==> src/rtl/fft_ctrl_seq.sv <==
// rtl/fft_ctrl_seq.sv - 32-point radix-2 DIF FFT address/control sequencer (option: FFT_BITREV_UNLOAD_EN adds bit-reversed unload)
module fft_ctrl_seq #(
    parameter int BFLY_LAT = 4
) (
    input  logic       clk,
    input  logic       rst,
    input  logic       start,
    input  logic       stall,
    output logic       busy,
    output logic       done,
    output logic       bfly_valid,
    output logic [4:0] addr_a,
    output logic [4:0] addr_b,
    output logic [3:0] tw_addr,
    output logic [2:0] stage,
    output logic       wr_valid,
    output logic [4:0] wr_addr_a,
    output logic [4:0] wr_addr_b,
    output logic       rd_valid,
    output logic [4:0] rd_addr
);

    typedef enum logic [2:0] {IDLE, ISSUE, DRAIN, UNLOAD, DONE} state_t;

    // Marks the delay-line slot that is presenting wr_valid this cycle.
    localparam logic [BFLY_LAT-1:0] LAST_SLOT = ~({BFLY_LAT{1'b1}} >> 1);

    state_t              state;
    logic [3:0]          j;
    logic [BFLY_LAT-1:0] vld_pipe;
    logic [4:0]          a_pipe [BFLY_LAT];
    logic [4:0]          b_pipe [BFLY_LAT];

    logic [2:0]          iss_stage;
    logic [3:0]          iss_j;
    logic [4:0]          span;
    logic [4:0]          msk;
    logic [4:0]          jj;
    logic [4:0]          iss_a;
    logic [4:0]          iss_b;
    logic [3:0]          iss_tw;
    logic                drain_clear;

`ifdef FFT_BITREV_UNLOAD_EN
    logic [5:0]          rd_n;
    logic                rd_valid_q;
    logic [4:0]          rd_addr_q;

    function automatic logic [4:0] bitrev5(input logic [4:0] v);
        return {v[0], v[1], v[2], v[3], v[4]};
    endfunction

    assign rd_valid = rd_valid_q;
    assign rd_addr  = rd_addr_q;
`else
    assign rd_valid = 1'b0;
    assign rd_addr  = 5'd0;
`endif

    assign wr_valid  = vld_pipe[BFLY_LAT-1];
    assign wr_addr_a = a_pipe[BFLY_LAT-1];
    assign wr_addr_b = b_pipe[BFLY_LAT-1];

    // Nothing in flight except the entry currently on wr_valid: next stage may issue.
    assign drain_clear = !bfly_valid && ((vld_pipe & ~LAST_SLOT) == '0);

    // Address of the butterfly that would be issued at the coming edge (DIF ordering).
    always_comb begin
        iss_stage = stage;
        iss_j     = j;
        if (state == IDLE) begin
            iss_stage = 3'd0;
            iss_j     = 4'd0;
        end else if (state == DRAIN) begin
            iss_stage = stage + 3'd1;
            iss_j     = 4'd0;
        end
        span   = 5'd16 >> iss_stage;
        msk    = span - 5'd1;
        jj     = {1'b0, iss_j};
        iss_a  = ((jj & ~msk) << 1) | (jj & msk);
        iss_b  = iss_a + span;
        iss_tw = 4'((jj & msk) << iss_stage);
    end

    // Write-back delay line: shifts every cycle, stall does not freeze it.
    always_ff @(posedge clk) begin
        if (rst) begin
            vld_pipe <= '0;
            for (int i = 0; i < BFLY_LAT; i++) begin
                a_pipe[i] <= 5'd0;
                b_pipe[i] <= 5'd0;
            end
        end else begin
            for (int i = BFLY_LAT - 1; i > 0; i--) begin
                vld_pipe[i] <= vld_pipe[i-1];
                a_pipe[i]   <= a_pipe[i-1];
                b_pipe[i]   <= b_pipe[i-1];
            end
            vld_pipe[0] <= bfly_valid;
            a_pipe[0]   <= addr_a;
            b_pipe[0]   <= addr_b;
        end
    end

    // Sequencer FSM with registered outputs: each edge decides what is presented next cycle.
    always_ff @(posedge clk) begin
        if (rst) begin
            state      <= IDLE;
            j          <= 4'd0;
            stage      <= 3'd0;
            busy       <= 1'b0;
            done       <= 1'b0;
            bfly_valid <= 1'b0;
            addr_a     <= 5'd0;
            addr_b     <= 5'd0;
            tw_addr    <= 4'd0;
`ifdef FFT_BITREV_UNLOAD_EN
            rd_n       <= 6'd0;
            rd_valid_q <= 1'b0;
            rd_addr_q  <= 5'd0;
`endif
        end else begin
            done       <= 1'b0;
            bfly_valid <= 1'b0;
`ifdef FFT_BITREV_UNLOAD_EN
            rd_valid_q <= 1'b0;
`endif
            case (state)
                IDLE: begin
                    if (start) begin
                        state <= ISSUE;
                        stage <= 3'd0;
                        busy  <= 1'b1;
                        j     <= 4'd0;
                        if (!stall) begin
                            bfly_valid <= 1'b1;
                            addr_a     <= iss_a;
                            addr_b     <= iss_b;
                            tw_addr    <= iss_tw;
                            j          <= 4'd1;
                        end
                    end
                end
                ISSUE: begin
                    if (!stall) begin
                        bfly_valid <= 1'b1;
                        addr_a     <= iss_a;
                        addr_b     <= iss_b;
                        tw_addr    <= iss_tw;
                        j          <= j + 4'd1;
                        if (j == 4'd15) begin
                            state <= DRAIN;
                        end
                    end
                end
                DRAIN: begin
                    if (drain_clear) begin
                        if (stage == 3'd4) begin
`ifdef FFT_BITREV_UNLOAD_EN
                            state <= UNLOAD;
                            rd_n  <= 6'd0;
                            if (!stall) begin
                                rd_valid_q <= 1'b1;
                                rd_addr_q  <= bitrev5(5'd0);
                                rd_n       <= 6'd1;
                            end
`else
                            state <= DONE;
                            done  <= 1'b1;
                            busy  <= 1'b0;
`endif
                        end else begin
                            state <= ISSUE;
                            stage <= stage + 3'd1;
                            j     <= 4'd0;
                            if (!stall) begin
                                bfly_valid <= 1'b1;
                                addr_a     <= iss_a;
                                addr_b     <= iss_b;
                                tw_addr    <= iss_tw;
                                j          <= 4'd1;
                            end
                        end
                    end
                end
                UNLOAD: begin
`ifdef FFT_BITREV_UNLOAD_EN
                    if (rd_n == 6'd32) begin
                        state <= DONE;
                        done  <= 1'b1;
                        busy  <= 1'b0;
                    end else if (!stall) begin
                        rd_valid_q <= 1'b1;
                        rd_addr_q  <= bitrev5(rd_n[4:0]);
                        rd_n       <= rd_n + 6'd1;
                    end
`else
                    state <= IDLE;
`endif
                end
                DONE: begin
                    state <= IDLE;
                end
                default: begin
                    state <= IDLE;
                end
            endcase
        end
    end

endmodule
==> config.mk <==
export PLATFORM = asap7
export DESIGN_NAME = fft_ctrl_seq
export DESIGN_NICKNAME = d
export VERILOG_FILES = /design/src/rtl/fft_ctrl_seq.sv
export SDC_FILE = /design/constraint.sdc
export NUM_CORES = 1
export LEC_CHECK = 0
export BUFFER_PORTS_ARGS = -buffer_cell BUFx2_ASAP7_75t_R
export CORE_ASPECT_RATIO = 0.6
export CORE_MARGIN = 1
export CORE_UTILIZATION = 40
export CORNER = WC
export CTS_CLUSTER_DIAMETER = 8
export DETAILED_ROUTE_END_ITERATION = 12
export SLEW_MARGIN = 20
export SYNTH_ARGS = -nofsm -noshare
export SYNTH_HDL_FRONTEND = slang
export SYNTH_SLANG_ARGS = --single-unit
==> constraint.sdc <==
# times in ps, capacitances in fF
create_clock -name clk -period 1260 [get_ports clk]
set_input_delay 252 -clock clk [delete_from_list [all_inputs] [get_ports clk]]
set_output_delay 252 -clock clk [all_outputs]
set_load 2 [all_outputs]
Yosys cells after proc, flatten, opt, wreduce, memory -nomap -nowiden
Memories as Yosys holds them, arrays and structs flattened.
Index checks and enable logic that the tools add are counted.
- register bits after elaboration: 31
- bits in writable memories: 40
- input bits: 4
- output and inout bits: 37
- word-level logic and storage cells: 110
- memories: 2
- memories (memory ; words ; bits a word ; rd ports ; clocked after Yosys merged registers in ; wr ports ; RTL line ; RTL):
    a_pipe ; 4 ; 5 ; 4 ; 0 ; 4 ; 31 ; logic [4:0] a_pipe [BFLY_LAT];
    b_pipe ; 4 ; 5 ; 4 ; 0 ; 4 ; 32 ; logic [4:0] b_pipe [BFLY_LAT];
- add/subtract/negate cells: 4
- eq/ne operators: 10
- shifts and indexed selects: 2
- muxes and demuxes: 56
- bitwise logic cells: 14
- reductions and logical operators: 12
- operator list (operator ; number):
    $mux W5 ; 16
    $mux W4 ; 10
    $mux W3 ; 10
    $pmux W5 S3 ; 2
    $pmux W4 S3 ; 2
    $reduce_and A4 Y1 ; 4
    $mux W1 ; 12
    $ne A2 B2 Y1 const B ; 5
    $pmux W3 S3 ; 1
    $or A1 B1 Y1 ; 8
    $pmux W3 S2 ; 1
    $add A5 B5 Y5 ; 1
    $and A4 B5 Y5 ; 1
    $or A5 B5 Y5 ; 1
    $reduce_and A5 Y1 ; 1
    $shl A5 B3 Y4 ; 1
    $shr A5 B3 Y5 const A ; 1
    $sub A5 B1 Y5 const B ; 1
    $add A4 B1 Y4 const B ; 1
    $and A4 B4 Y4 ; 1
    $eq A4 B4 Y1 const B ; 1
    $logic_not A4 Y1 ; 1
    $not A4 Y4 ; 1
    $add A3 B1 Y3 const B ; 1
    13 further kinds ; 14

Logic depth before layout (Yosys ltp)
Gate-level depths: netlist of run 1.
- depth in word-level cells: 13
- gate-level depth with buffers: 10
- gate-level depth less buffers: 6

Worst setup path after synthesis of run 1
No wires, ideal clock.
- path type: input -> register
- from: input port start
- to: register stage[2]
- setup time: 30.0 ps
- arrival time: 473.7 ps
- data required time: 1230.0 ps
- setup slack: 756.3 ps
- cell stages on the path: 6
- buffers on the path: 0
- path through: AND2x2 -> NOR3x1 -> OR4x1 -> OR2x2 -> OR3x1 -> OAI21x1
- cells in the longest elaborated chain, start to end: 2
- RTL lines (what ; RTL line ; RTL):
    start, declared ; 7 ; input logic start,
    $ne A2 B2 Y1 (no source line) ; - ;
    $reduce_and A4 Y1 (no source line) ; - ;
    end signal, assigned ; 175 ; stage <= stage + 3'd1;
    end, declared ; 15 ; output logic [2:0] stage,
No other way between the ends.
A chain may end at the register's enable or synchronous reset.

Worst setup path after layout of run 1
- from: register stage[2]
- to: output port stage[2]
No word-level cell between the ends.

==> qor.log, run 1 <==
[status] status finished, final reports clean
[cells_and_area] share of final-layout standard cells stronger than drive strength 1 0.265
[timing] worst-case clock skew 7.19 ps
[clock_tree] root cell of the clock tree BUFx4
[clock_tree] number of hold-repair buffers added at the cts stage 0
[power] Logic pwr share 0.107
[power] sw power 28.0 µW
[critical_path] largest driver fanout on the critical path 11
[timing] Worst Hold Slack 65.9 ps
[critical_path] Worst Path Required 1008 ps
[synthesis] share of the yosys chip area belonging to registers 0.465
[clock_tree] clock-pin slew reported for the worst setup and hold paths after clock tree synthesis 39 ps
[place] number of placed instances with taps included 401
[route] number of DRC markers after the initial detailed-route iteration 66
[route] Total Wirelength 730 µm
[power] Pwr per Cell Area 2240 mW/mm²
[clock_tree] clock latency reported for the late side of the worst-skew pair 92 ps
[min_path] class of the tightest hold or removal check flop to flop
[critical_path] critical path data arrival time 377 ps
[floorplanning] width of the die 15.6 µm
[floorplanning] area enclosed by the die boundary 159 µm²
[timing] worst rel slew slack 0.278
[route] routed length on M2 341 µm
[timing] Max Clk Rate 1590 MHz
[place] global placement routability congestion 0.554
[synthesis] synthesis-stage register bit count 71
[timing] Slew Limit Fails 0
[run] max capacitance violation total 0
[place] I/O Buffers 34
[power] share of power burned in registers 0.514
[timing] count of endpoints failing setup in the final report 0
[clock_tree] Num CTS Buffers 9
[synthesis] async set-or-reset flop fraction in the synthesized netlist 0
[route] via count 2,744
[route] wire length per cell 1.75 µm
[global_routing] maximum number of pins on one net before global-route repair 36
[synthesis] Synth Instances 331
[clock_tree] CTS-repair resized insts 0
[clock_tree] setup fix buffers added after clock tree synthesis 0
[synthesis] adder-cell share of the synthesized area 0
[synthesis] synthesized area per cell 0.134 µm²
[route] number of search-and-repair iterations in the first detailed-routing pass 2
[cells_and_area] fin cells 417
[floorplanning] initial core utilization 0.419
[timing] final total negative setup slack 0 ps
[critical_path] classification of the worst setup path flop to output pin
[synthesis] post-synthesis share of cell area spent on and, or, nand and nor gates 0.291
[synthesis] flip-flop cell with the highest count after synthesis DFFHQNx1
[power] switching share of total power 0.257
[timing] unrepaired setup endpoints after global routing no
[route] wire length on M3 293 µm
[floorplanning] # IOs 41
[floorplanning] Die H 10.2 µm
[route] DR WL M4 73 µm
[route] routed via count divided by cell count 6.58
[global_routing] first-pass GRT wire length 1200 µm
[timing] Period minus WS final 629 ps
[synthesis] largest family of logic cells by synthesized area simple AND/OR/NAND/NOR gates
[cells_and_area] number of nets in the finished design 358
[clock_tree] CTS sink count 71
[critical_path] CP Capture Type output pin
[synthesis] post-synth cell types 35
[timing] final cycle utilization of the critical path 0.499
[cells_and_area] post-route standard cell area excluding fillers 48.7 µm²
[cells_and_area] Area growth, synth to finish 9.37%
[synthesis] Synth Cell Area 44.5 µm²
[power] clock network power share 0.379
[place] placement-stage worst setup slack 627 ps
[power] internal power 80.3 µW
[global_routing] GR Overflow Total 0
[critical_path] sort of element at the start of the critical path flop
[place] total cell area at the placement stage 46.4 µm²
[timing] worst-margin pin slew 231 ps
[clock_tree] buffers from clock root to sink, at most 2
[synthesis] xor-xnor portion of the synthesized cell area 0
[global_routing] aggregate global-route resource usage 0.0601
[route] ANT nets after route 0
[cells_and_area] ant diodes 0
[timing] endpoints failing hold 0
[floorplanning] standard cell core area 106 µm²
[timing] final setup margin 631 ps
[global_routing] vias in the first global route 2,499
[place] post-detail-place hpwl 530 µm
[synthesis] Yosys warning total 1
[route] post-detailed-route DRC marker count 0
[floorplanning] number of standard-cell rows in the floorplan 29
[clock_tree] clock tree from TritonCTS built
[power] peak ir drop on the vdd network 889 µV
[synthesis] compound-gate portion of the synthesized area 0.149
[clock_tree] H-tree levels 3
[power] total leakage power 0.591 µW
## cell usage after synthesis, drive strengths merged (2+ instances only)
library cell	n	area share
AND2	15	0.031
AND3	14	0.028
AND4	6	0.014
AO21	8	0.016
AOI21	11	0.029
AOI211	4	0.016
AOI221	2	0.0092
BUF	28	0.058
DFFHQN	71	0.47
INV	37	0.036
NAND2	12	0.026
NAND3	2	0.0072
NOR2	54	0.11
NOR3	2	0.0072
OA21	15	0.034
OA211	5	0.013
OA31	2	0.0098
OAI21	5	0.013
OR2	3	0.0059
OR3	18	0.035
OR4	11	0.026
## layout by cell type (no fill, tap or decap), types with 2 or more instances in the layout
cell | netlist | layout
DFFHQNx1 | 71 | 71
NOR2x1 | 54 | 54
INVx1 | 37 | 37
BUFx2 | 18 | 34
OR3x1 | 18 | 18
OA21x2 | 15 | 15
AND2x2 | 14 | 14
AND3x1 | 14 | 14
AOI21x1 | 11 | 11
NAND2x1 | 10 | 10
OR4x1 | 10 | 10
BUFx4 | 0 | 9
AO21x1 | 8 | 8
TIELOx1 | 1 | 6
AND4x1 | 5 | 5
OAI21x1 | 5 | 5
OA211x2 | 5 | 5
AOI211x1 | 4 | 4
OR2x2 | 3 | 3
NOR3x1 | 2 | 2
NAND2x2 | 2 | 2
AOI221x1 | 2 | 2
NAND3x1 | 2 | 2
OA31x2 | 2 | 2
INVx3 | 0 | 2
## final timing paths
check	start	end	slack [ps]	depth (start not counted)
max	stage[2]	stage[2]	631	2
min	a_pipe[1][4]	a_pipe[2][4]	66	1
max reg2reg	state[0]	tw_addr[1]	668	6
min reg2reg	a_pipe[1][4]	a_pipe[2][4]	66	1
## critical path, cell delays in order (launching register included)
cell and delay (ps):
DFFHQNx1 141, INVx1 84, BUFx2 57
## power by group through the flow
stage,Combinational (µW),Clock (µW),Sequential (µW)
after global routing,12.4,43.7,56.0
after floorplan,11.6,0,57.5
after global placement,11.7,0,58.1
after CTS,11.7,41.9,56.0
after detailed placement,11.7,0,58.1
final,11.7,41.2,56.0
## flip-flops by register name, summed over array words and instances (netlist names)
signal      count
busy            1
addr_b          5
addr_a          5
vld_pipe        4
done            1
stage           3
bfly_valid      1
b_pipe         20
state           3
j               4
a_pipe         20
tw_addr         4
## metrics by stage
stage          utilization  total power (µW)
6_report             0.459               109
5_1_grt              0.459               112
4_1_cts              0.459               110
3_5_place_dp         0.437              69.8
3_3_place_gp         0.437              69.8
2_1_floorplan            -              69.1
## area by class of cell
cell class	count	area (µm²)
Tie cell	6	0.262
Multi-Input combinational cell	194	19.6
Fill cell	563	57.4
Inverter	37	1.62
Clock inverter	4	0.583
Sequential cell	71	20.7
Clock buffer	12	1.68
Timing Repair Buffer	35	2.57
Tap cell	58	1.69
## logic make-up after synthesis
logic type | after synthesis
other | 1
AND/OR/NAND/NOR | 139
buffers and inverters | 65
flip-flops | 71
AO/OA/AOI/OAI | 55
## metal layers
metal | vias up | track usage | part of all wire
M5 | 0 | 0.0187 | 0.029
M3 | 148 | 0.0952 | 0.40
M4 | 29 | 0.0319 | 0.10
M1 | 1120 | - | -
M7 | - | 0 | 0
M6 | 0 | 0 | 0
M2 | 1447 | 0.151 | 0.47
(Power assumes the default switching activity.)
==> run 2: changes to the inputs <==
==> constraint.sdc (replaced) <==
# times in ps, capacitances in fF
create_clock -name clk -period 520 [get_ports clk]
set_input_delay 104 -clock clk [delete_from_list [all_inputs] [get_ports clk]]
set_output_delay 104 -clock clk [all_outputs]
set_load 2 [all_outputs]
==> qor.log, run 2 (synthesis results as in run 1) <==
[status] status finished, final reports clean
[critical_path] classification of the worst setup path flop to flop
[route] via count 2,797 [+1.9%]
[timing] final setup margin 47.7 ps [-584 ps]
[clock_tree] clock latency reported for the late side of the worst-skew pair 92 ps [about the same]
[timing] final cycle utilization of the critical path 0.908
[route] wire length per cell 1.79 µm [+2.5%]
[floorplanning] # IOs 41 [unchanged]
[cells_and_area] number of filler instances in the final layout 520 [-7.6%]
[clock_tree] buffers from clock root to sink, at most 2 [unchanged]
[power] total leakage power 0.612 µW [+3.6%]
[route] ANT nets after route 0 [unchanged]
[route] routed via count divided by cell count 6.55 [-0.46%]
[clock_tree] root cell of the clock tree BUFx4
[power] Pwr per Cell Area 5440 mW/mm² [+140%]
[clock_tree] CTS sink count 71 [unchanged]
[critical_path] destination of the worst register-to-register timing path stage[2]
[floorplanning] width of the die 15.6 µm [unchanged]
[route] number of search-and-repair iterations in the first detailed-routing pass 3 [+1]
[timing] Worst Hold Slack 66.7 ps [+0.803 ps]
[critical_path] Worst Path Required 592 ps [-416 ps]
[timing] unrepaired setup endpoints after global routing no
[min_path] startpoint of the most critical hold path a_pipe[0][1]
[clock_tree] Num CTS Buffers 9 [unchanged]
[floorplanning] initial core utilization 0.419 [unchanged]
[timing] worst rel slew slack 0.338 [+0.0599]
[cells_and_area] post-route standard cell area excluding fillers 49.5 µm² [+1.6%]
[clock_tree] number of hold-repair buffers added at the cts stage 0 [unchanged]
[cells_and_area] registers with the most flip-flops a_pipe: 20 flops, b_pipe: 20 flops
[critical_path] register-to-register path setup slack 48 ps [-620 ps]
[min_path] class of the tightest hold or removal check flop to flop
[cells_and_area] Sequential cell area 20.7 µm² [unchanged]
[cells_and_area] ant diodes 0 [unchanged]
[critical_path] sort of element at the start of the critical path flop
[global_routing] vias in the first global route 2,486 [-0.52%]
[timing] Period minus WS final 472 ps
[route] number of DRC markers after the initial detailed-route iteration 50 [-24%]
[critical_path] critical path data arrival time 544 ps [+167 ps]
[place] total cell area at the placement stage 47.3 µm² [+1.9%]
[timing] endpoints failing hold 0 [unchanged]
[power] peak ir drop on the vdd network 1530 µV [+72%]
[global_routing] aggregate global-route resource usage 0.0617 [+0.00153]
[critical_path] critical path startpoint state[2]
[route] Total Wirelength 766 µm [+4.9%]
[timing] worst-margin pin slew 212 ps [-19.2 ps]
[timing] count of endpoints failing setup in the final report 0 [unchanged]
[clock_tree] setup fix buffers added after clock tree synthesis 0 [unchanged]
[clock_tree] clock-pin slew reported for the worst setup and hold paths after clock tree synthesis 34 ps [-5 ps]
[clock_tree] CTS-repair resized insts 0 [unchanged]
[global_routing] maximum number of pins on one net before global-route repair 63 [+75%]
[floorplanning] Die H 10.2 µm [unchanged]
[floorplanning] number of standard-cell rows in the floorplan 29 [unchanged]
[global_routing] GR Overflow Total 0 [unchanged]
[cells_and_area] area occupied by multi-input gates 19.6 µm² [unchanged]
[timing] final total negative setup slack 0 ps [unchanged]
[place] global placement routability congestion 0.598 [+7.8%]
[cells_and_area] final core utilization 0.466 [+0.00728]
[global_routing] first-pass GRT wire length 1220 µm [+1.5%]
[cells_and_area] Area growth, synth to finish 11.1%
[cells_and_area] number of nets in the finished design 369 [+3.1%]
[cells_and_area] most common library cell in the layout ignoring fill and taps DFFHQNx1
[critical_path] cells on worst reg2reg path 7 [+1]
[timing] Max Clk Rate 2120 MHz
[cells_and_area] most used cells in the layout excluding fill and tap cells 71 x DFFHQNx1, 54 x NOR2x1, 44 x BUFx2
[timing] worst-case clock skew 6.89 ps [-0.304 ps]
[floorplanning] area enclosed by the die boundary 159 µm² [unchanged]
[cells_and_area] share of final-layout standard cells stronger than drive strength 1 0.285 [+0.0199]
[clock_tree] clock tree from TritonCTS built
[route] post-detailed-route DRC marker count 0 [unchanged]
[clock_tree] H-tree levels 3 [unchanged]
[critical_path] CP Capture Type flop
[floorplanning] standard cell core area 106 µm² [unchanged]
[place] post-detail-place hpwl 568 µm [+7.2%]
[critical_path] Critical Path Sink stage[2]
[place] placement-stage worst setup slack 51.9 ps [-575 ps]
[critical_path] largest driver fanout on the critical path 10 [-1]
[timing] Slew Limit Fails 0 [unchanged]
[critical_path] Worst R2R Start state[2]
[run] max capacitance violation total 0 [unchanged]
[place] I/O Buffers 34 [unchanged]
-- run 2: changes by cell type in the layout (fill, tap and decap cells not counted) --
| cell | previous run | this run |
|---|---|---|
| BUFx4f | 1 | 0 |
| BUFx6f | 0 | 1 |
| CKINVDCx5p33 | 1 | 0 |
| INVx3 | 2 | 1 |
| BUFx10 | 1 | 3 |
| BUFx2 | 34 | 44 |
-- run 2: area by class of cell --
class	instances	area share
tap	58	0.0342
timing repair buffer	46	0.0696
clock buffer	13	0.0398
tie	6	0.00531
clock inverter	2	0.00383
multi-input combinational	194	0.396
inverter	37	0.0327
sequential	71	0.419
-- run 2: worst min-delay path by stage --
stage                              end  slack, ps  cells past startpoint
after floorplan           a_pipe[1][0]         72                      1
after global placement    b_pipe[3][0]         72                      1
after detailed placement  a_pipe[2][0]         72                      1
after CTS                 a_pipe[1][1]         66                      1
after global routing      b_pipe[2][0]         68                      1
final                     a_pipe[1][1]         67                      1
-- run 2: report_power, final --
| group | internal (µW) | switching (µW) | total, µW |
|---|---|---|---|
| Sequential | 132 | 2.75 | 135 |
| Clock | 60.0 | 44.5 | 105 |
| Combinational | 11.8 | 17.9 | 30.1 |
| Total | 203 | 65.1 | 269 |
-- run 2: layer usage --
metal	up-vias	GRT usage	wire (µm)
M7	-	0	0
M6	0	0	0
M5	2	0.0214	27
M4	31	0.0314	93
M3	174	0.0938	291
M2	1449	0.158	353
M1	1141	-	-
-- run 2: through the flow --
stage                     cells  total power (µW)
final                       427               269
after global placement      412               170
after global routing        427               276
after floorplan             336               167
after CTS                   427               271
after detailed placement    412               170
-- run 2: worst max-delay path, cell delays in order, from the launching register on --
cell,delay [ps]
DFFHQNx1,123
NAND2x1,44
BUFx2,60
NOR3x1,43
OR4x1,70
OR2x2,47
OR3x1,51
OAI21x1,14
==> run 3: changes to the inputs <==
--- a/config.mk
+++ b/config.mk
@@ -5,6 +5,7 @@
 export SDC_FILE = /design/constraint.sdc
 export NUM_CORES = 1
 export LEC_CHECK = 0
+export ABC_AREA = 1
 export BUFFER_PORTS_ARGS = -buffer_cell BUFx2_ASAP7_75t_R
 export CORE_ASPECT_RATIO = 0.6
 export CORE_MARGIN = 1
==> qor.log, run 3 <==
[status] status finished, final reports clean
[timing] worst-case clock skew 5.65 ps [-1.24 ps]
[cells_and_area] Area growth, synth to finish 10.4%
[synthesis] compound-gate portion of the synthesized area 0.155 [+0.00666]
[critical_path] cells on worst reg2reg path 9 [+2]
[route] Total Wirelength 659 µm [-14%]
[route] ANT nets after route 0 [unchanged]
[clock_tree] Num CTS Buffers 9 [unchanged]
[timing] endpoints failing hold 0 [unchanged]
[cells_and_area] area occupied by multi-input gates 18.1 µm² [-7.4%]
[clock_tree] H-tree levels 3 [unchanged]
[power] internal power 199 µW [-2.3%]
[timing] final total negative setup slack 0 ps [unchanged]
[synthesis] most frequently used cell type in the post-synthesis netlist DFFHQNx1
[place] number of placed instances with taps included 409 [-0.73%]
[clock_tree] clock tree from TritonCTS built
[synthesis] adder-cell share of the synthesized area 0 [unchanged]
[power] total leakage power 0.585 µW [-4.5%]
[place] global placement routability congestion 0.568 [-5.0%]
[synthesis] async set-or-reset flop fraction in the synthesized netlist 0 [unchanged]
[synthesis] cell types with the highest counts after synthesis 71 x DFFHQNx1, 61 x NOR2x1, 53 x INVx1, 20 x NAND2x1, 16 x AOI21x1
[clock_tree] root cell of the clock tree BUFx4
[route] number of DRC markers after the initial detailed-route iteration 76 [+52%]
[route] via count 2,429 [-13%]
[critical_path] destination of the worst register-to-register timing path tw_addr[3]
[power] sw power 74.4 µW [+14%]
[critical_path] critical path data arrival time 562 ps [+18 ps]
[synthesis] flip-flop cell with the highest count after synthesis DFFHQNx1
[timing] count of endpoints failing setup in the final report 0 [unchanged]
[clock_tree] CTS sink count 71 [unchanged]
[route] number of search-and-repair iterations in the first detailed-routing pass 4 [+1]
[timing] worst rel slew slack 0.403 [+0.0651]
[critical_path] classification of the worst setup path flop to flop
[global_routing] M3 Usage GRT 0.0765 [-0.0173]
[critical_path] register-to-register path setup slack 25 ps [-22 ps]
[power] share of power burned in registers 0.502 [+0.002]
[critical_path] sort of element at the start of the critical path flop
[synthesis] synthesis-stage register bit count 71 [unchanged]
[timing] Max Clk Rate 2020 MHz [-4.5%]
[power] Design Power 274 µW [+1.7%]
[cells_and_area] fin cells 424 [-0.70%]
[global_routing] first-pass GRT wire length 1060 µm [-13%]
[floorplanning] # IOs 41 [unchanged]
[synthesis] largest family of logic cells by synthesized area simple AND/OR/NAND/NOR gates
[synthesis] synthesized area per cell 0.132 µm² [-1.8%]
[clock_tree] clock-pin slew reported for the worst setup and hold paths after clock tree synthesis 34 ps [about the same]
[synthesis] Synth Instances 329 [-0.60%]
[place] I/O Buffers 34 [unchanged]
[synthesis] post-synth cell types 30 [-14%]
[timing] Slew Limit Fails 0 [unchanged]
[critical_path] Worst R2R Start state[2]
[global_routing] M4 routing resource usage after global routing 0.0338 [+0.00244]
[floorplanning] initial core utilization 0.414 [-0.00508]
[global_routing] maximum number of pins on one net before global-route repair 24 [-62%]
[power] Pwr per Cell Area 5710 mW/mm² [+4.9%]
[floorplanning] width of the die 15.5 µm [-1.1%]
[cells_and_area] number of nets in the finished design 366 [-0.81%]
[timing] final cycle utilization of the critical path 0.951 [+0.0427]
[floorplanning] Die H 10.1 µm [-0.97%]
[floorplanning] number of standard-cell rows in the floorplan 29 [unchanged]
[cells_and_area] Sequential cell area 20.7 µm² [+0.14%]
[synthesis] Yosys top cell area share 0.477 [+0.0114]
[power] clock network power share 0.349 [-0.039]
[global_routing] vias in the first global route 2,219 [-11%]
[timing] unrepaired setup endpoints after global routing no
[clock_tree] clock latency reported for the late side of the worst-skew pair 91 ps [about the same]
[global_routing] GR Overflow Total 0 [unchanged]
[run] max capacitance violation total 0 [unchanged]
[cells_and_area] most common library cell in the layout ignoring fill and taps DFFHQNx1
[synthesis] Yosys warning total 1 [unchanged]
[cells_and_area] ant diodes 0 [unchanged]
[global_routing] aggregate global-route resource usage 0.0548 [-0.00688]
[timing] Period minus WS final 495 ps [+22.2 ps]
[floorplanning] area enclosed by the die boundary 156 µm² [-2.0%]
[clock_tree] setup fix buffers added after clock tree synthesis 0 [unchanged]
[critical_path] CP Capture Type flop
[place] post-detail-place hpwl 504 µm [-11%]
[power] peak ir drop on the vdd network 1510 µV [-1.4%]
[critical_path] Worst Path Required 587 ps [-4 ps]
[route] routed via count divided by cell count 5.73 [-13%]
[route] wire length per cell 1.55 µm [-13%]
[critical_path] critical path startpoint state[2]
[synthesis] leading area contributor after synthesis DFFHQNx1
[floorplanning] standard cell core area 105 µm² [-1.2%]
[synthesis] share of the yosys chip area belonging to registers 0.477 [+0.0114]
[cells_and_area] registers with the most flip-flops a_pipe: 20 flops, b_pipe: 20 flops
[synthesis] synth top area cells DFFHQNx1 48%, NOR2x1 12%, INVx1 5.3%, AOI21x1 4.3%, NAND2x1 4.0%
[cells_and_area] most used cells in the layout excluding fill and tap cells 69 x DFFHQNx1, 61 x NOR2x1, 53 x INVx1
[route] post-detailed-route DRC marker count 0 [unchanged]
[power] Logic pwr share 0.149 [+0.037]
[synthesis] Synth Cell Area 43.4 µm² [-2.4%]
[cells_and_area] final core utilization 0.458 [-0.00841]
[global_routing] M2 GRT Util 0.148 [-0.0101]
[global_routing] global-route layer with the greatest usage M2
[min_path] class of the tightest hold or removal check primary input to flop
[critical_path] largest driver fanout on the critical path 11 [+1]
[synthesis] post-synthesis share of cell area spent on and, or, nand and nor gates 0.251 [-0.0402]
[timing] worst-margin pin slew 191 ps [-20.8 ps]
[cells_and_area] share of final-layout standard cells stronger than drive strength 1 0.268 [-0.0168]
[critical_path] Critical Path Sink tw_addr[3]
[clock_tree] buffers from clock root to sink, at most 2 [unchanged]
[cells_and_area] number of filler instances in the final layout 534 [+2.7%]
[power] switching share of total power 0.272 [+0.0300]
[synthesis] xor-xnor portion of the synthesized cell area 0.0111 [+0.0111]
==> run 3: changes by cell type in the layout (fill, tap and decap cells not counted), moves of 7 or more <==
cell	change
NAND2x1	+10
OR3x1	-16
BUFx2	-7
NOR2x1	+7
OAI21x1	+8
INVx1	+16
OR4x1	-10
==> run 3: cells by family (layout without fill, tap and decap cells) <==
group                  count (synthesis)  in the layout
AND/OR/NAND/NOR                      117            117
XOR/XNOR                               3              3
other                                  1              6
buffers and inverters                 76            108
AO/OA/AOI/OAI                         61             61
flip-flops                            71             71
==> run 3: how the worst min path moves through the flow <==
stage,start,end,slack [ps],cells after the start
finish,start,busy,53,3
global route,start,busy,46,3
CTS,start,busy,49,3
detailed placement,b_pipe[2][0],b_pipe[3][0],72,1
global placement,b_pipe[0][0],b_pipe[1][0],72,1
floorplan,a_pipe[0][0],a_pipe[1][0],71,1
==> run 3: routing by layer <==
metal	wire, µm	part of all wire
M7	0	0
M6	0	0
M3	243	0.37
M2	343	0.52
M4	57	0.086
M5	15	0.023
==> run 3: cell type report <==
| cell class | count | share of cell area |
|---|---|---|
| clock buffer | 12 | 0.0349 |
| tap | 58 | 0.0352 |
| tie | 6 | 0.00547 |
| sequential | 71 | 0.432 |
| inverter | 55 | 0.0507 |
| timing repair buffer | 38 | 0.0580 |
| clock inverter | 3 | 0.00547 |
| multi-input combinational | 181 | 0.378 |
==> run 3: metrics by stage <==
stage / area, µm² / worst slack [ps] / hold WS (ps)
detailed placement: 46.0 / 20.1 / 72.0
CTS: 48.0 / 13.9 / 48.8
floorplan: 43.7 / 96.2 / 70.8
global route: 48.0 / 5.62 / 46.2
global placement: 46.0 / 28.1 / 71.8
finish: 48.0 / 25.5 / 53.0
==> run 3: timing repair <==
item,4_1_cts,5_1_grt
hold buffers,0,0
resized for setup,0,2
setup endpoints to repair,0,2
==> run 3: power by group through the flow <==
stage               logic (µW)  registers, µW  clock network (µW)
floorplan                 39.3            141                   0
global placement          41.0            142                   0
detailed placement        40.8            142                   0
CTS                       41.0            137                97.4
global route              43.0            137                 101
finish                    40.9            137                95.6
==> run 3: worst max-delay path, stage by stage, from the launching register on <==
cell	delay, ps
DFFHQNx2	128
NAND2x1	59
OAI21x1	30
OAI21x1	21
NOR2x2	29
NAND2x2	47
BUFx2	72
AND2x2	46
AOI21x1	15
AOI21x1	20
